This design was run with modified .lib files in place of the original ASAP7 PDK's. Gate delays, capacitances and power were changed (see the excerpt below), so these are not the results of the original ASAP7. The PDK's .lef, .gds and wire RC files are unchanged.

<file path="src/rtl/min_max_top.sv">
// LED bar-graph controller: thermometer display of val_i inside [min_i, max_i] with an osc tail.
// Optional fault injection (selected by ERRNO) is compiled in only with MIN_MAX_ERRNO_EN.
module min_max_top #(
  parameter int unsigned VALSIZE = 4,
  parameter int unsigned ERRNO   = 0
) (
  input  logic                    clk_i,
  input  logic                    rst_i,
  input  logic [1:0]              com_i,
  input  logic [VALSIZE-1:0]      max_i,
  input  logic [VALSIZE-1:0]      min_i,
  input  logic                    osc_i,
  input  logic [VALSIZE-1:0]      val_i,
  output logic [(2**VALSIZE)-1:0] leds_o
);

  localparam int LedW = 2 ** VALSIZE;

`ifdef MIN_MAX_ERRNO_EN
  localparam int unsigned Err = ERRNO;
`else
  localparam int unsigned Err = ERRNO * 0;
`endif

  logic [LedW-1:0] r_leds;
  logic [LedW-1:0] w_next;
  logic [LedW-1:0] w_rst_val;
  logic            w_in_window;
  int              w_min;
  int              w_max;
  int              w_val;

  // Widen to int so the index loop never wraps at val = 2^VALSIZE-1.
  assign w_min       = int'(min_i);
  assign w_max       = int'(max_i);
  assign w_val       = int'(val_i);
  assign w_in_window = (min_i <= val_i) && (val_i <= max_i);
  assign w_rst_val   = (Err == 5) ? '1 : '0;

  always_comb begin
    w_next = '0;
    unique case (com_i)
      2'b00: begin
        if (w_in_window) begin
          for (int i = 0; i < LedW; i++) begin
            if (i >= w_min && i <= w_val) begin
              w_next[i] = !((Err == 1) && (i == w_min));
            end else if (i > w_val && i <= w_max) begin
              w_next[i] = osc_i && (Err != 2);
            end
          end
        end
      end
      2'b01: begin
        for (int i = 0; i < LedW; i++) begin
          if (i <= w_val) begin
            w_next[i] = !((Err == 3) && (i == w_val));
          end
        end
      end
      2'b10: w_next = '0;
      2'b11: begin
        w_next = '1;
        if (Err == 4) begin
          w_next[LedW-1] = 1'b0;
        end
      end
      default: w_next = '0;
    endcase
  end

  always_ff @(posedge clk_i) begin
    if (rst_i) begin
      r_leds <= w_rst_val;
    end else begin
      r_leds <= w_next;
    end
  end

  assign leds_o = r_leds;

endmodule

</file>
<file path="config.mk">
export PLATFORM = asap7
export DESIGN_NAME = min_max_top
export DESIGN_NICKNAME = d
export VERILOG_FILES = /design/src/rtl/min_max_top.sv
export SDC_FILE = /design/constraint.sdc
export NUM_CORES = 1
export LEC_CHECK = 0
export BC_NLDM_LIB_FILES = /design/modified/asap7sc7p5t_AO_RVT_FF_nldm_211120.lib /design/modified/asap7sc7p5t_INVBUF_RVT_FF_nldm_220122.lib /design/modified/asap7sc7p5t_OA_RVT_FF_nldm_211120.lib /design/modified/asap7sc7p5t_SIMPLE_RVT_FF_nldm_211120.lib /design/modified/asap7sc7p5t_SEQ_RVT_FF_nldm_220123.lib
export BUFFER_PORTS_ARGS = -buffer_cell BUFx2_ASAP7_75t_R
export CAP_MARGIN = 15
export CORE_MARGIN = 0.75
export CORE_UTILIZATION = 60
export CORNER = BC
export CTS_BUF_LIST = BUFx16f_ASAP7_75t_R
export CTS_CLUSTER_DIAMETER = 15
export CTS_CLUSTER_SIZE = 12
export DETAILED_ROUTE_END_ITERATION = 10
export PLACE_DENSITY_LB_ADDON = 0.15
export SLEW_MARGIN = 0
export SYNTH_ARGS = -nofsm -noshare
export SYNTH_HDL_FRONTEND = slang
export SYNTH_SLANG_ARGS = --single-unit
</file>
<file path="constraint.sdc">
# times in ps, capacitances in fF
create_clock -name clk_i -period 240 [get_ports clk_i]
set_input_delay 48 -clock clk_i [delete_from_list [all_inputs] [get_ports clk_i]]
set_output_delay 48 -clock clk_i [all_outputs]
set_load 0.5 [all_outputs]
</file>
<file path="asap7_excerpts/config.mk">
# Excerpt of asap7/config.mk
# The design's config.mk overrides what is set with ?=.
export DONT_USE_CELLS          = *x1p*_ASAP7* *xp*_ASAP7*
export DONT_USE_CELLS          += SDF* ICG*
export MIN_ROUTING_LAYER       ?= M2
export MIN_CLK_ROUTING_LAYER   ?= M4
export MAX_ROUTING_LAYER       ?= M7
</file>
<file path="asap7_excerpts/tech.lef">
# Excerpt of asap7/lef/asap7_tech_1x_201209.lef
LAYER M2
  TYPE ROUTING ;
  DIRECTION HORIZONTAL ;
  WIDTH 0.018 ;
  PITCH 0.045 0.036 ;
END M2
LAYER M3
  TYPE ROUTING ;
  DIRECTION VERTICAL ;
  PITCH 0.036 ;
  WIDTH 0.018 ;
END M3
LAYER M4
  TYPE ROUTING ;
  DIRECTION HORIZONTAL ;
  PITCH 0.048 ;
  WIDTH 0.024 ;
END M4
LAYER M5
  TYPE ROUTING ;
  DIRECTION VERTICAL ;
  PITCH 0.048 ;
  WIDTH 0.024 ;
END M5
LAYER M6
  TYPE ROUTING ;
  DIRECTION HORIZONTAL ;
  PITCH 0.064 ;
  WIDTH 0.032 ;
END M6
LAYER M7
  TYPE ROUTING ;
  DIRECTION VERTICAL ;
  PITCH 0.064 ;
  WIDTH 0.032 ;
  TYPE ROUTING ;
  DIRECTION VERTICAL ;
END M7
# Excerpt of asap7/lef/asap7sc7p5t_28_R_1x_220121a.lef
SITE asap7sc7p5t
  CLASS CORE ;
  SIZE 0.054 BY 0.270 ;
END asap7sc7p5t
</file>
<file path="asap7_excerpts/setRC.tcl">
# Excerpt of asap7/setRC.tcl
# kohm/um and fF/um, for estimates until the routed wires are extracted.
set_layer_rc -layer M2 -resistance 4.62311E-02 -capacitance 1.84542E-01
set_layer_rc -layer M3 -resistance 3.63251E-02 -capacitance 1.53955E-01
set_layer_rc -layer M4 -resistance 2.03083E-02 -capacitance 1.89434E-01
set_layer_rc -layer M5 -resistance 1.93005E-02 -capacitance 1.71593E-01
set_layer_rc -layer M6 -resistance 1.18619E-02 -capacitance 1.76146E-01
set_layer_rc -layer M7 -resistance 1.25311E-02 -capacitance 1.47030E-01
set_wire_rc -signal -resistance 3.23151E-02 -capacitance 1.73323E-01
set_wire_rc -clock -resistance 5.13971E-02 -capacitance 1.44549E-01
</file>
<file path="asap7_excerpts/modified/cells.lib">
/* modified .lib (not the original values) */
/* Excerpt of the modified library that the flow read. Cells: for some kinds of gate, the type with
   the most instances after synthesis of run 1. It also covers part of the worst setup path after
   layout of run 1. Some of that path's arcs have their delay table, with only the index points near
   the path's slews and loads. Where several tables fit an arc's edges, the slowest sets its delay;
   tables that set no delay on this path are left out. Further tables are examples, with their first
   few index points only. Units and nominal conditions, the same in each file, are given once.
   Everything else is left out. */
/* /design/modified/asap7sc7p5t_AO_RVT_FF_nldm_211120.lib (modified) */
library (asap7sc7p5t_AO_RVT_FF_nldm_211120) {
  delay_model : table_lookup;
  capacitive_load_unit (1,ff);
  leakage_power_unit : "1pW";
  time_unit : "1ps";
  voltage_unit : "1V";
  input_threshold_pct_fall : 50;
  input_threshold_pct_rise : 50;
  nom_voltage : 0.77;
  output_threshold_pct_fall : 50;
  output_threshold_pct_rise : 50;
  slew_lower_threshold_pct_fall : 10;
  slew_lower_threshold_pct_rise : 10;
  slew_upper_threshold_pct_fall : 90;
  slew_upper_threshold_pct_rise : 90;
  lu_table_template (delay_template_7x7_x1) {
    variable_1 : input_net_transition;
    variable_2 : total_output_net_capacitance;
  }
  power_lut_template (power_template_7x7_x1) {
    variable_1 : input_transition_time;
    variable_2 : total_output_net_capacitance;
  }
  cell (AO21x1_ASAP7_75t_R) {
    area : 0.08748;
    leakage_power () {
      value : 71.3531;
    }
    pin (Y) {
      direction : output;
      function : "(A1 * A2) + (B)";
      max_capacitance : 46.08;
      internal_power () {
        related_pin : "B";
        when : "(!A1 * !A2)";
        rise_power (power_template_7x7_x1) {
          index_1 ("5, 10, 20");
          index_2 ("0.72, 1.44");
          values ( \
            "0.149476, 0.156508", \
            "0.142298, 0.148085", \
            "0.138096, 0.143341" \
          );
        }
      }
    }
    pin (A1) {
      direction : input;
      capacitance : 0.477406;
    }
    pin (A2) {
      direction : input;
      capacitance : 0.488313;
    }
    pin (B) {
      direction : input;
      capacitance : 0.488537;
    }
  }
  cell (AO22x1_ASAP7_75t_R) {
    area : 0.13122;
    pin (Y) {
      direction : output;
      function : "(A1 * A2) + (B1 * B2)";
      max_capacitance : 46.08;
      timing () {
        related_pin : "B2";
        timing_sense : positive_unate;
        timing_type : combinational;
        when : "(!A1 * A2 * B1)";
        cell_fall (delay_template_7x7_x1) {
          index_1 ("10, 20, 40");
          index_2 ("0.72, 1.44");
          values ( \
            "18.5216, 20.8743", \
            "21.5681, 23.885", \
            "26.3802, 28.7921" \
          );
        }
      }
    }
    pin (A1) {
      direction : input;
      capacitance : 0.319643;
    }
    pin (A2) {
      direction : input;
      capacitance : 0.347342;
    }
    pin (B1) {
      direction : input;
      capacitance : 0.338404;
    }
    pin (B2) {
      direction : input;
      capacitance : 0.358919;
    }
  }
  cell (AO32x1_ASAP7_75t_R) {
    area : 0.11664;
    pin (Y) {
      direction : output;
      function : "(A1 * A2 * A3) + (B1 * B2)";
      max_capacitance : 46.08;
      timing () {
        related_pin : "B2";
        timing_sense : positive_unate;
        timing_type : combinational;
        when : "(A1 * A2 * !A3 * B1)";
        cell_fall (delay_template_7x7_x1) {
          index_1 ("10, 20, 40");
          index_2 ("0.72, 1.44");
          values ( \
            "22.3644, 24.8512", \
            "25.5046, 27.9711", \
            "31.3721, 33.835" \
          );
        }
      }
    }
    pin (A1) {
      direction : input;
      capacitance : 0.428068;
    }
    pin (A2) {
      direction : input;
      capacitance : 0.361697;
    }
    pin (A3) {
      direction : input;
      capacitance : 0.398435;
    }
    pin (B1) {
      direction : input;
      capacitance : 0.37415;
    }
    pin (B2) {
      direction : input;
      capacitance : 0.341179;
    }
  }
}
/* /design/modified/asap7sc7p5t_INVBUF_RVT_FF_nldm_220122.lib (modified) */
library (asap7sc7p5t_INVBUF_RVT_FF_nldm_211120) {
  lu_table_template (delay_template_7x7_x1) {
    variable_1 : input_net_transition;
    variable_2 : total_output_net_capacitance;
  }
  cell (BUFx2_ASAP7_75t_R) {
    area : 0.0729;
    leakage_power () {
      value : 67.8433;
    }
    pin (Y) {
      direction : output;
      function : "A";
      max_capacitance : 92.16;
      timing () {
        related_pin : "A";
        timing_sense : positive_unate;
        timing_type : combinational;
        cell_rise (delay_template_7x7_x1) {
          index_1 ("5, 10");
          index_2 ("11.52, 23.04, 46.08");
          values ( \
            "16.7443, 26.2023, 45.0457", \
            "17.6973, 27.1528, 45.9938" \
          );
        }
      }
    }
    pin (A) {
      direction : input;
      capacitance : 0.450093;
    }
  }
  cell (INVx1_ASAP7_75t_R) {
    area : 0.04374;
    leakage_power () {
      value : 19.2436;
    }
    pin (Y) {
      direction : output;
      function : "!A";
      max_capacitance : 46.08;
      timing () {
        related_pin : "A";
        timing_sense : negative_unate;
        timing_type : combinational;
        cell_fall (delay_template_7x7_x1) {
          index_1 ("20, 40");
          index_2 ("2.88, 5.76");
          values ( \
            "11.3435, 16.7869", \
            "14.7685, 21.5274" \
          );
        }
      }
    }
    pin (A) {
      direction : input;
      capacitance : 0.533298;
    }
  }
}
/* /design/modified/asap7sc7p5t_OA_RVT_FF_nldm_211120.lib (modified) */
library (asap7sc7p5t_OA_RVT_FF_nldm_211120) {
  lu_table_template (delay_template_7x7_x1) {
    variable_1 : input_net_transition;
    variable_2 : total_output_net_capacitance;
  }
  power_lut_template (power_template_7x7_x1) {
    variable_1 : input_transition_time;
    variable_2 : total_output_net_capacitance;
  }
  cell (OA211x2_ASAP7_75t_R) {
    area : 0.11664;
    leakage_power () {
      value : 76.909;
    }
    pin (Y) {
      direction : output;
      function : "(A1 * B * C) + (A2 * B * C)";
      max_capacitance : 92.16;
      internal_power () {
        related_pin : "C";
        when : "(!A1 * A2 * B)";
        rise_power (power_template_7x7_x1) {
          index_1 ("5, 10");
          index_2 ("1.44, 2.88, 5.76");
          values ( \
            "0.447461, 0.459159, 0.477163", \
            "0.443312, 0.454613, 0.472773" \
          );
        }
      }
    }
    pin (A1) {
      direction : input;
      capacitance : 0.459991;
    }
    pin (A2) {
      direction : input;
      capacitance : 0.484856;
    }
    pin (B) {
      direction : input;
      capacitance : 0.371464;
    }
    pin (C) {
      direction : input;
      capacitance : 0.380172;
    }
  }
  cell (OA33x2_ASAP7_75t_R) {
    area : 0.1458;
    pin (Y) {
      direction : output;
      function : "(A1 * B1) + (A1 * B2) + (A1 * B3) + (A2 * B1) + (A2 * B2) + (A2 * B3) + (A3 * B1) + (A3 * B2) + (A3 * B3)";
      max_capacitance : 92.16;
      timing () {
        related_pin : "A1";
        timing_sense : positive_unate;
        timing_type : combinational;
        when : "(!A2 * !A3 * B1 * B2 * B3)";
        cell_fall (delay_template_7x7_x1) {
          index_1 ("5, 10");
          index_2 ("1.44, 2.88, 5.76");
          values ( \
            "19.4692, 21.4856, 24.6837", \
            "20.0643, 22.0786, 25.2771" \
          );
        }
      }
    }
    pin (A1) {
      direction : input;
      capacitance : 0.491751;
    }
    pin (A2) {
      direction : input;
      capacitance : 0.466996;
    }
    pin (A3) {
      direction : input;
      capacitance : 0.521511;
    }
    pin (B1) {
      direction : input;
      capacitance : 0.520911;
    }
    pin (B2) {
      direction : input;
      capacitance : 0.5044;
    }
    pin (B3) {
      direction : input;
      capacitance : 0.551551;
    }
  }
}
/* /design/modified/asap7sc7p5t_SIMPLE_RVT_FF_nldm_211120.lib (modified) */
library (asap7sc7p5t_SIMPLE_RVT_FF_nldm_250407) {
  lu_table_template (delay_template_7x7) {
    variable_1 : input_net_transition;
    variable_2 : total_output_net_capacitance;
  }
  cell (AND3x1_ASAP7_75t_R) {
    area : 0.08748;
    cell_leakage_power : 38.6894;
    leakage_power () {
      value : 38.6894;
    }
    pin (Y) {
      direction : output;
      function : "(A * B * C)";
      max_capacitance : 46.08;
      timing () {
        related_pin : "A";
        timing_sense : positive_unate;
        timing_type : combinational;
        cell_fall (delay_template_7x7) {
          index_1 ("5, 10, 20");
          index_2 ("5.76, 11.52, 23.04");
          values ( \
            "15.678, 25.0139, 43.6377", \
            "16.8133, 26.1498, 44.7948", \
            "18.6073, 27.9538, 46.5863" \
          );
        }
      }
    }
    pin (A) {
      direction : input;
      capacitance : 0.56839;
    }
    pin (B) {
      direction : input;
      capacitance : 0.532829;
    }
    pin (C) {
      direction : input;
      capacitance : 0.561513;
    }
  }
  cell (NAND2x1_ASAP7_75t_R) {
    area : 0.08748;
    cell_leakage_power : 72.2926;
    leakage_power () {
      value : 72.2926;
    }
    pin (Y) {
      direction : output;
      function : "(!A) + (!B)";
      max_capacitance : 46.08;
      timing () {
        related_pin : "A";
        timing_sense : negative_unate;
        timing_type : combinational;
        cell_rise (delay_template_7x7) {
          index_1 ("5, 10");
          index_2 ("0.72, 1.44, 2.88");
          values ( \
            "5.50601, 6.92761, 9.691", \
            "6.66973, 8.09982, 10.882" \
          );
        }
      }
    }
    pin (A) {
      direction : input;
      capacitance : 1.0574;
    }
    pin (B) {
      direction : input;
      capacitance : 1.05894;
    }
  }
  cell (NOR2x1_ASAP7_75t_R) {
    area : 0.08748;
    cell_leakage_power : 28.4412;
    leakage_power () {
      value : 28.4412;
    }
    pin (Y) {
      direction : output;
      function : "(!A * !B)";
      max_capacitance : 46.08;
      timing () {
        related_pin : "A";
        timing_sense : negative_unate;
        timing_type : combinational;
        cell_rise (delay_template_7x7) {
          index_1 ("5, 10, 20");
          index_2 ("0.72, 1.44");
          values ( \
            "5.90341, 7.54702", \
            "6.96379, 8.65986", \
            "8.3299, 10.3521" \
          );
        }
      }
    }
    pin (A) {
      direction : input;
      capacitance : 0.926024;
    }
    pin (B) {
      direction : input;
      capacitance : 0.938561;
    }
  }
  cell (OR3x1_ASAP7_75t_R) {
    area : 0.08748;
    cell_leakage_power : 35.6753;
    leakage_power () {
      value : 35.6753;
    }
    pin (Y) {
      direction : output;
      function : "(A) + (B) + (C)";
      max_capacitance : 46.08;
      timing () {
        related_pin : "A";
        timing_sense : positive_unate;
        timing_type : combinational;
        cell_rise (delay_template_7x7) {
          index_1 ("5, 10, 20");
          index_2 ("0.72, 1.44, 2.88");
          values ( \
            "7.88857, 9.53222, 12.613", \
            "8.99984, 10.6456, 13.7323", \
            "10.5177, 12.1872, 15.3161" \
          );
        }
      }
    }
    pin (A) {
      direction : input;
      capacitance : 0.562178;
    }
    pin (B) {
      direction : input;
      capacitance : 0.527341;
    }
    pin (C) {
      direction : input;
      capacitance : 0.55579;
    }
  }
}
/* /design/modified/asap7sc7p5t_SEQ_RVT_FF_nldm_220123.lib (modified) */
library (asap7sc7p5t_SEQ_RVT_FF_nldm_220123) {
  lu_table_template (delay_template_7x7) {
    variable_1 : input_net_transition;
    variable_2 : total_output_net_capacitance;
  }
  power_lut_template (passive_power_template_7x1) {
    variable_1 : input_transition_time;
  }
  cell (DFFHQNx1_ASAP7_75t_R) {
    area : 0.2916;
    leakage_power () {
      value : 114.53;
    }
    pin (QN) {
      direction : output;
      function : "IQN";
      max_capacitance : 46.08;
      timing () {
        related_pin : "CLK";
        timing_sense : non_unate;
        timing_type : rising_edge;
        cell_rise (delay_template_7x7) {
          index_1 ("5, 10");
          index_2 ("0.72, 1.44");
          values ( \
            "23.966, 26.3312", \
            "25.0827, 27.4197" \
          );
        }
      }
    }
    pin (CLK) {
      direction : input;
      capacitance : 0.485469;
      internal_power () {
        when : "(!D * !QN)";
        fall_power (passive_power_template_7x1) {
          index_1 ("5, 10, 20");
          values ( \
            "0.919722, 0.912298, 0.905691" \
          );
        }
      }
    }
    pin (D) {
      direction : input;
      capacitance : 0.577855;
    }
    ff (IQN,IQNN) {
      clocked_on : "CLK";
      next_state : "!D";
    }
  }
}
</file>
(results with the modified .lib)
======== Use of the excerpt's cells after synthesis of run 1 ========
instances and area
  cell type         number  area (sq um)
  INVx1             28      1.225
  AO21x1            22      1.925
  BUFx2             21      1.531
  DFFHQNx1          16      4.666
  OA211x2           16      1.866
  OR3x1             14      1.225
  AND3x1            12      1.050
  AO32x1            9       1.050
  NOR2x1            6       0.525
  NAND2x1           4       0.350
  AO22x1            2       0.262
  OA33x2            1       0.146
  other types (12)  44      4.607
  all cells         195     20.427

======== Slew, load and delay along the final worst setup path of run 1 ========
With extracted wires. A load is pins plus wire; the timer also models wire resistance, so a delay can differ from the table's value at that load.
launch
  path type ............................... input to register
  arrival at the input port ............... 48.0 ps
arc by arc
  cell type  timing arc  edge in and out  input wire delay (ps)  input slew (ps)  load capacitance (fF)  arc delay (ps)  output arrival (ps)
  BUFx2      A to Y      rise to rise     0.0                    0.1              18.45                  18.2            66.3
  INVx1      A to Y      rise to fall     1.0                    39.9             4.23                   17.8            85.1
  AO22x1     B2 to Y     fall to fall     0.1                    24.1             0.57                   22.1            107.3
  OA33x2     A1 to Y     fall to fall     0.0                    7.4              0.70                   18.7            126.1
  AND3x1     A to Y      fall to fall     0.1                    6.5              8.59                   19.8            145.9
  AO32x1     B2 to Y     fall to fall     1.4                    33.6             0.96                   30.3            177.6
end of the path
  arrival time ............................ 177.7 ps
  required time ........................... 250.9 ps
  path slack .............................. 73.2 ps

(results with the modified .lib)
==> results.cfg, run 1 <==
[outcome]
status = complete, no violations

[sta]
tns_ps = 0
max_freq_mhz = 6000
tightest_slew_ps = 66.0
setup_viol = 0
slew_headroom = 0.794
fin_crit_sh = 0.695
rsz0062_at_grt = false
finalMaxSlewViolations = 0
hold_violations = 0
holdWs_ps = 55.0
layout_min_cycle_time_ps = 167

[power]
pwr-share-seq = 0.313
swShare = 0.173
leakagePower_nw = 9.81
power_density_mw_per_mm2 = 19200
p_sw_w = 0.0000762
power.share.combinational = 0.226
power_w = 0.000440
pwr-share-clk = 0.461
ir_drop_mv = 16.2
p_int_w = 0.000364

[final_layout]
largest_reg_flops = 16
final_common_cell = BUFx2
syn2layout_area_growth_pct = 12.1
nFillCells = 188
layout_common_cells = BUFx2, INVx1, AO21x1, OA211x2, DFFHQNx1
fin_nets = 222
layout-drive-gt1-share = 0.368
insertedDiodeCount = 0

[routing]
vias = 1750
drc = 0
m3WireLength_um = 188
m4_length_um = 53
drtPass1Iterations = 3
wl_m2_um = 139
totalWireLength_um = 391
drt-initial-drc-count = 57
avgViaCountPerCell = 7.11
avgRoutedWirePerCell_um = 1.59
ant_nets = 0

[floorplan]
fp.dieH_um = 7.33
io-pin-count = 33
rows = 21
dieArea_um2 = 53.8
coreArea_um2 = 32.8
start_util = 0.624
die_w_um = 7.33

[clock_tree]
cts_resized = 0
hold_buffers = 0
cts_tree = done
cts.reportedPaths.clkPinSlew_ps = 4
clkSinkCount = 16
clock_path_buffers = 2
clockRootBuffer = BUFx16f
numCtsBuffers = 3
cts_max_level = 1
post-cts-setup-buffers = 0

[logic_synthesis]
ys_warn_count = 1
yosys.area_share.adder = 0
synth_fp_nets = 212
synthSimpleGateAreaFrac = 0.233
syn_area_um2 = 20.4
synth_seq_area_share = 0.228
synthCells = 195
avgSynthCellArea_um2 = 0.105
synth_comb_area_leader = compound AO/OA/AOI/OAI gates
ys_types = 24
ys_ff_latch = 16
synth_compound_area_frac = 0.375
synth_xor_xnor_area_share = 0

[worst_setup_path]
critPathLaunchType = primary input
path_buf_inv = 2
crit_fanout = 25
critical_path_class = in -> reg
cp.arrival_ps = 178
cp_slowest_cell = AO32x1
slowest_delay_ps = 30
cp_cell_sequence = BUFx2 > INVx1 > AO22x1 > OA33x2 > AND3x1 > AO32x1
cp_top_family = compound AO/OA/AOI/OAI gates
cp.depth = 6
required_ps = 251
crit_path_end_kind = register

[global_routing]
grt_first_pass_wirelength_um = 657
grt_remaining_overflow = 0
track_usage = 0.0952
grt_max_degree = 26
grt_pass1_vias = 1543

[place]
routabilityCongestion = 0.497
port_buffers = 32
dp_hpwl_um = 297

[hold_path]
hp-class = in -> reg
min_path_cells = 2

[run]
max-cap-violations = 0
[power groups by stage]
| stage | clock [W] | combinational (W) | sequential, W |
|---|---|---|---|
| CTS | 0.000204 | 0.0000989 | 0.000138 |
| finish | 0.000203 | 0.0000993 | 0.000138 |
| detailed placement | 0 | 0.0000988 | 0.000139 |
| floorplan | 0 | 0.0000885 | 0.000139 |
| global placement | 0 | 0.0000978 | 0.000139 |
| global route | 0.000208 | 0.000103 | 0.000138 |
[per-stage QoR]
step	setup slack, ps	utilization	instances	cell area [um2]
floorplan	92.5	-	195	20.4
detailed placement	55.1	0.668	242	21.9
CTS	73.3	0.699	246	22.9
finish	73.2	0.699	246	22.9
global route	67.4	0.699	246	22.9
global placement	58.9	0.668	242	21.9
[cell usage after synthesis]
library cell / instances / share of area
OA33x2: 1 / 0.0071
DFFHQNx1: 16 / 0.23
OR3x2: 1 / 0.0050
OR4x1: 2 / 0.010
AO21x1: 22 / 0.094
NAND2x1: 4 / 0.017
AO32x1: 9 / 0.051
AND2x2: 7 / 0.030
BUFx3: 5 / 0.021
OA211x2: 16 / 0.091
OR2x2: 3 / 0.013
OA21x2: 11 / 0.055
BUFx6f: 1 / 0.0071
OR3x1: 14 / 0.060
AND5x1: 2 / 0.011
INVx1: 28 / 0.060
AOI21x1: 6 / 0.034
NOR2x1: 6 / 0.026
BUFx2: 21 / 0.075
AO22x1: 2 / 0.013
AND4x1: 2 / 0.010
AND3x1: 12 / 0.051
OAI21x1: 2 / 0.011
AOI211x1: 2 / 0.017
[area by class of cell]
| type | count | area, um2 | area share |
|---|---|---|---|
| multi-input cells | 124 | 12.4 | 0.543 |
| flip-flops and latches | 16 | 4.67 | 0.204 |
| repair buffers | 32 | 2.33 | 0.102 |
| inverters | 28 | 1.22 | 0.0535 |
| well taps | 42 | 1.22 | 0.0535 |
| clock buffers | 3 | 0.962 | 0.0420 |
| clock inverters | 1 | 0.0583 | 0.00255 |
[cell families after synthesis]
kind of cell / count (synthesis)
AOI/OAI and AO/OA: 71
buffers and inverters: 55
DFF: 16
and+or+nand+nor: 53
[worst paths after layout]
kind / from / endpoint / slack [ps]
max: val_i[3] / leds_o[12] / 73
min: com_i[0] / leds_o[15] / 55
[routing by layer]
| metal | up-vias | track usage | part of all wire |
|---|---|---|---|
| M2 | 887 | 0.216 | 0.36 |
| M3 | 150 | 0.196 | 0.48 |
| M5 | 0 | 0.0290 | 0.023 |
| M1 | 700 | - | - |
| M7 | - | 0 | 0 |
| M4 | 13 | 0.0219 | 0.14 |
| M6 | 0 | 0 | 0 |
No activity file was read; power rests on OpenSTA's default activity.
==> run 2: changes to the inputs <==
--- a/config.mk
+++ b/config.mk
@@ -9,7 +9,7 @@
 export BUFFER_PORTS_ARGS = -buffer_cell BUFx2_ASAP7_75t_R
 export CAP_MARGIN = 15
 export CORE_MARGIN = 0.75
-export CORE_UTILIZATION = 60
+export CORE_UTILIZATION = 50
 export CORNER = BC
 export CTS_BUF_LIST = BUFx16f_ASAP7_75t_R
 export CTS_CLUSTER_DIAMETER = 15
==> constraint.sdc (replaced) <==
# times in ps, capacitances in fF
create_clock -name clk_i -period 135 [get_ports clk_i]
set_input_delay 27 -clock clk_i [delete_from_list [all_inputs] [get_ports clk_i]]
set_output_delay 27 -clock clk_i [all_outputs]
set_load 0.5 [all_outputs]
(results with the modified .lib)
==> run 2 against run 1 <==
Effect of this change: sequential power is 78% higher; combinational power is 100% higher; die area is 16% higher; cell count is 8.9% higher; clock power is 74% higher; first-iteration DRC count is 5.3% higher; routed wire length is 6.6% higher; critical endpoint unchanged.
==> results.cfg, run 2 (synthesis results as in run 1) <==
[outcome]
status = complete, no violations

[global_routing]
track_usage = 0.0875
grt_first_pass_wirelength_um = 687
grt_pass1_vias = 1598
grt_max_degree = 23
grt_remaining_overflow = 0

[sta]
finalMaxSlewViolations = 0
fin_crit_sh = 0.872
slew_headroom = 0.877
tns_ps = 0
hold_violations = 0
layout_min_cycle_time_ps = 118
max_freq_mhz = 8500
tightest_slew_ps = 39.4
setup_viol = 0
holdWs_ps = 36.4
rsz0062_at_grt = false

[routing]
m4_length_um = 47
totalWireLength_um = 417
vias = 1807
drt-initial-drc-count = 60
ant_nets = 0
avgRoutedWirePerCell_um = 1.56
m3WireLength_um = 201
drc = 0
drtPass1Iterations = 4
avgViaCountPerCell = 6.74
wl_m2_um = 155

[worst_setup_path]
cp.arrival_ps = 129
slowest_delay_ps = 28
required_ps = 146
cp_slowest_cell = AO32x1
crit_fanout = 12
cp_cell_sequence = BUFx2 > INVx1 > AO22x1 > OA33x2 > AND3x1 > AO32x1
crit_path_end_kind = register
critical_path_class = in -> reg
critPathLaunchType = primary input

[floorplan]
io-pin-count = 33
rows = 23
fp.dieH_um = 7.89
start_util = 0.516
dieArea_um2 = 62.3
die_w_um = 7.89
coreArea_um2 = 39.6

[clock_tree]
numCtsBuffers = 3
hold_buffers = 0
clock_path_buffers = 2
cts_tree = done
clkSinkCount = 16
cts.reportedPaths.clkPinSlew_ps = 4
post-cts-setup-buffers = 0
cts_max_level = 1
cts_resized = 0
clockRootBuffer = BUFx16f

[run]
max-cap-violations = 0

[final_layout]
largest_reg_flops = 16
fin_nets = 241
insertedDiodeCount = 0
final_common_cell = BUFx2
syn2layout_area_growth_pct = 20.5
layout-drive-gt1-share = 0.419
layout_common_cells = BUFx2, INVx1, AO21x1, BUFx3

[power]
power_density_mw_per_mm2 = 32400
leakagePower_nw = 10.8
ir_drop_mv = 11.0

[hold_path]
hp-class = in -> reg
min_to = leds_o[13]
min_path_cells = 4
holdCritStartpoint = rst_i

[place]
routabilityCongestion = 0.516
port_buffers = 32
dp_hpwl_um = 335
==> run 2: cell types whose count changed in the layout (fill, tap and decap cells not counted) <==
cell   change
BUFx3     +19
INVx2      -1
==> run 2: where the power goes <==
group	switching (W)	internal (W)
sequential	0.00000226	0.000243
combinational	0.0000715	0.000127
clock	0.0000614	0.000292
total	0.000135	0.000662
==> run 2: layer usage <==
metal | track usage | vias up | part of all wire
M2 | 0.197 | 919 | 0.37
M3 | 0.178 | 132 | 0.48
M5 | 0.0303 | 0 | 0.029
M7 | 0 | - | 0
M1 | - | 737 | -
M4 | 0.0182 | 19 | 0.11
M6 | 0 | 0 | 0
==> run 2: per-stage QoR <==
step | setup slack (ps) | area (um2) | total power, W | cells | utilization
after floorplan | 8.49 | 20.4 | 0.000405 | 195 | -
after global placement | 5.01 | 23.6 | 0.000444 | 265 | 0.598
after detailed placement | 1.04 | 23.6 | 0.000445 | 265 | 0.598
after CTS | 18.8 | 24.6 | 0.000797 | 268 | 0.622
after global routing | 14.2 | 24.6 | 0.000812 | 268 | 0.622
final | 17.3 | 24.6 | 0.000797 | 268 | 0.622
==> run 2: cell type report <==
cell class | count | area, um2
multi-input cells | 124 | 12.4
inverters | 28 | 1.22
well taps | 46 | 1.34
repair buffers | 51 | 3.99
fillers | 238 | 15.0
flip-flops and latches | 16 | 4.67
clock buffers | 3 | 0.962
==> run 2: worst max path at each step <==
| stage | from | to | slack (ps) |
|---|---|---|---|
| 5_1_grt | val_i[2] | leds_o[9] | 14 |
| 3_5_place_dp | val_i[2] | leds_o[11] | 1 |
| 4_1_cts | val_i[2] | leds_o[12] | 19 |
| 3_3_place_gp | val_i[3] | leds_o[15] | 5 |
| 6_report | val_i[2] | leds_o[12] | 17 |
| 2_1_floorplan | val_i[2] | leds_o[7] | 8 |
==> run 2: worst max-delay path, delay by kind of cell <==
family	cells	cell delay, ps
AO/OA/AOI/OAI	3	66
AND/OR/NAND/NOR	1	17
buffers and inverters	2	16
==> run 3: changes to the inputs <==
--- a/config.mk
+++ b/config.mk
@@ -8,8 +8,9 @@
 export BC_NLDM_LIB_FILES = /design/modified/asap7sc7p5t_AO_RVT_FF_nldm_211120.lib /design/modified/asap7sc7p5t_INVBUF_RVT_FF_nldm_220122.lib /design/modified/asap7sc7p5t_OA_RVT_FF_nldm_211120.lib /design/modified/asap7sc7p5t_SIMPLE_RVT_FF_nldm_211120.lib /design/modified/asap7sc7p5t_SEQ_RVT_FF_nldm_220123.lib
 export BUFFER_PORTS_ARGS = -buffer_cell BUFx2_ASAP7_75t_R
 export CAP_MARGIN = 15
-export CORE_MARGIN = 0.75
-export CORE_UTILIZATION = 50
+export CELL_PAD_IN_SITES_DETAIL_PLACEMENT = 0
+export CELL_PAD_IN_SITES_GLOBAL_PLACEMENT = 2
+export CORE_UTILIZATION = 30
 export CORNER = BC
 export CTS_BUF_LIST = BUFx16f_ASAP7_75t_R
 export CTS_CLUSTER_DIAMETER = 15
==> constraint.sdc (replaced) <==
# times in ps, capacitances in fF
create_clock -name clk_i -period 135 [get_ports clk_i]
set_input_delay 20.25 -clock clk_i [delete_from_list [all_inputs] [get_ports clk_i]]
set_output_delay 20.25 -clock clk_i [all_outputs]
set_load 0.5 [all_outputs]
(results with the modified .lib)
==> run 3 against run 2 <==
Effect of this change: die area is 69% higher; design area is 0.83% higher; sequential cell count stayed put; largest power group unchanged; combinational power hardly changed; sequential share of layout area is 0.16 points lower; cell count is 4.1% higher; worst setup slack better by 5.8 ps; routed wire length is 22% higher; highest routed layer unchanged; global-route usage is 2.6 points lower; utilization is 25 points lower.
==> results.cfg, run 3 (synthesis results as in run 1) <==
[clock_tree]
cts_max_level = 1
clock_path_buffers = 2
numCtsBuffers = 3
cts_tree = done
clkSinkCount = 16
post-cts-setup-buffers = 0
cts.reportedPaths.clkPinSlew_ps = 4
cts_resized = 0
hold_buffers = 0
clockRootBuffer = BUFx16f

[final_layout]
insertedDiodeCount = 0
layout_common_cells = BUFx2, INVx1, AO21x1, OA211x2, DFFHQNx1
fin_nets = 238
largest_reg_flops = 16
fin_cells = 279
stdcell_area_um2 = 24.8
layout-drive-gt1-share = 0.411
final_common_cell = BUFx2
syn2layout_area_growth_pct = 21.5

[global_routing]
grt_remaining_overflow = 0
track_usage = 0.0616
grt_max_degree = 18
grt_first_pass_wirelength_um = 808
grt_pass1_vias = 1628

[sta]
layout_min_cycle_time_ps = 112
tns_ps = 0
finalMaxSlewViolations = 0
rsz0062_at_grt = false
hold_violations = 0
fin_crit_sh = 0.828
holdWs_ps = 28.5
tightest_slew_ps = 43.4
slew_headroom = 0.864
setup_viol = 0
max_freq_mhz = 8940

[routing]
drtPass1Iterations = 3
totalWireLength_um = 510
ant_nets = 0
vias = 1787
drt-initial-drc-count = 52
avgViaCountPerCell = 6.41
avgRoutedWirePerCell_um = 1.83
drc = 0

[hold_path]
hp-class = in -> reg
min_path_cells = 4

[worst_setup_path]
critPathLaunchType = primary input
cp_slowest_cell = AO32x1
path_buf_inv = 2
cp_top_family = compound AO/OA/AOI/OAI gates
cp.depth = 6
critical_path_class = in -> reg
required_ps = 146
crit_path_end_kind = register
slowest_delay_ps = 28
cp_cell_sequence = BUFx2 > INVx1 > AO22x1 > OA33x2 > AND3x1 > AO32x1
cp.arrival_ps = 123
crit_fanout = 12

[floorplan]
start_util = 0.307
coreArea_um2 = 66.5
die_w_um = 10.3
rows = 30
fp.dieH_um = 10.3
io-pin-count = 33
dieArea_um2 = 105

[place]
port_buffers = 32
routabilityCongestion = 0.496
dp_hpwl_um = 399
placed_cell_area_um2 = 23.9
dp_cells = 276

[outcome]
status = complete, no violations

[power]
ir_drop_mv = 6.19
power_density_mw_per_mm2 = 32100
leakagePower_nw = 10.7

[run]
max-cap-violations = 0
==> run 3: cell count changes in the layout (fill, tap and decap cells not counted), sizes merged <==
cell / previous run / this run
BUF: 54 / 51
==> run 3: path summary, 6_finish.rpt <==
kind,slack (ps),start,to
worst min-delay path,29,rst_i,leds_o[12]
worst max-delay path,23,val_i[3],leds_o[15]
==> run 3: power breakdown <==
group | internal (W) | total [W] | switching, W
Clock | 0.000292 | 0.000352 | 0.0000603
Sequential | 0.000243 | 0.000245 | 0.00000225
Combinational | 0.000124 | 0.000199 | 0.0000742
==> run 3: metal layers <==
metal  global-route usage  routed length (um)  vias up
M1                      -                   -      731
M4                 0.0163                  56       17
M5                 0.0191                  14        0
M6                      0                   0        0
M7                      0                   0        -
M3                  0.117                 239      139
M2                  0.147                 200      900
==> run 3: final cells by class <==
type | count | area, um2
Fill cell | 388 | 41.7
Clock buffer | 3 | 0.962
Multi-Input combinational cell | 124 | 12.4
Timing Repair Buffer | 48 | 3.79
Tap cell | 60 | 1.75
Sequential cell | 16 | 4.67
Inverter | 28 | 1.22
==> run 3: metrics by stage <==
step / total power [W] / util / setup slack (ps)
floorplan: 0.000405 / - / 15.2
global placement: 0.000446 / 0.359 / 8.48
detailed placement: 0.000446 / 0.359 / 6.41
CTS: 0.000799 / 0.373 / 24.3
global route: 0.000812 / 0.373 / 19.6
finish: 0.000796 / 0.373 / 23.2
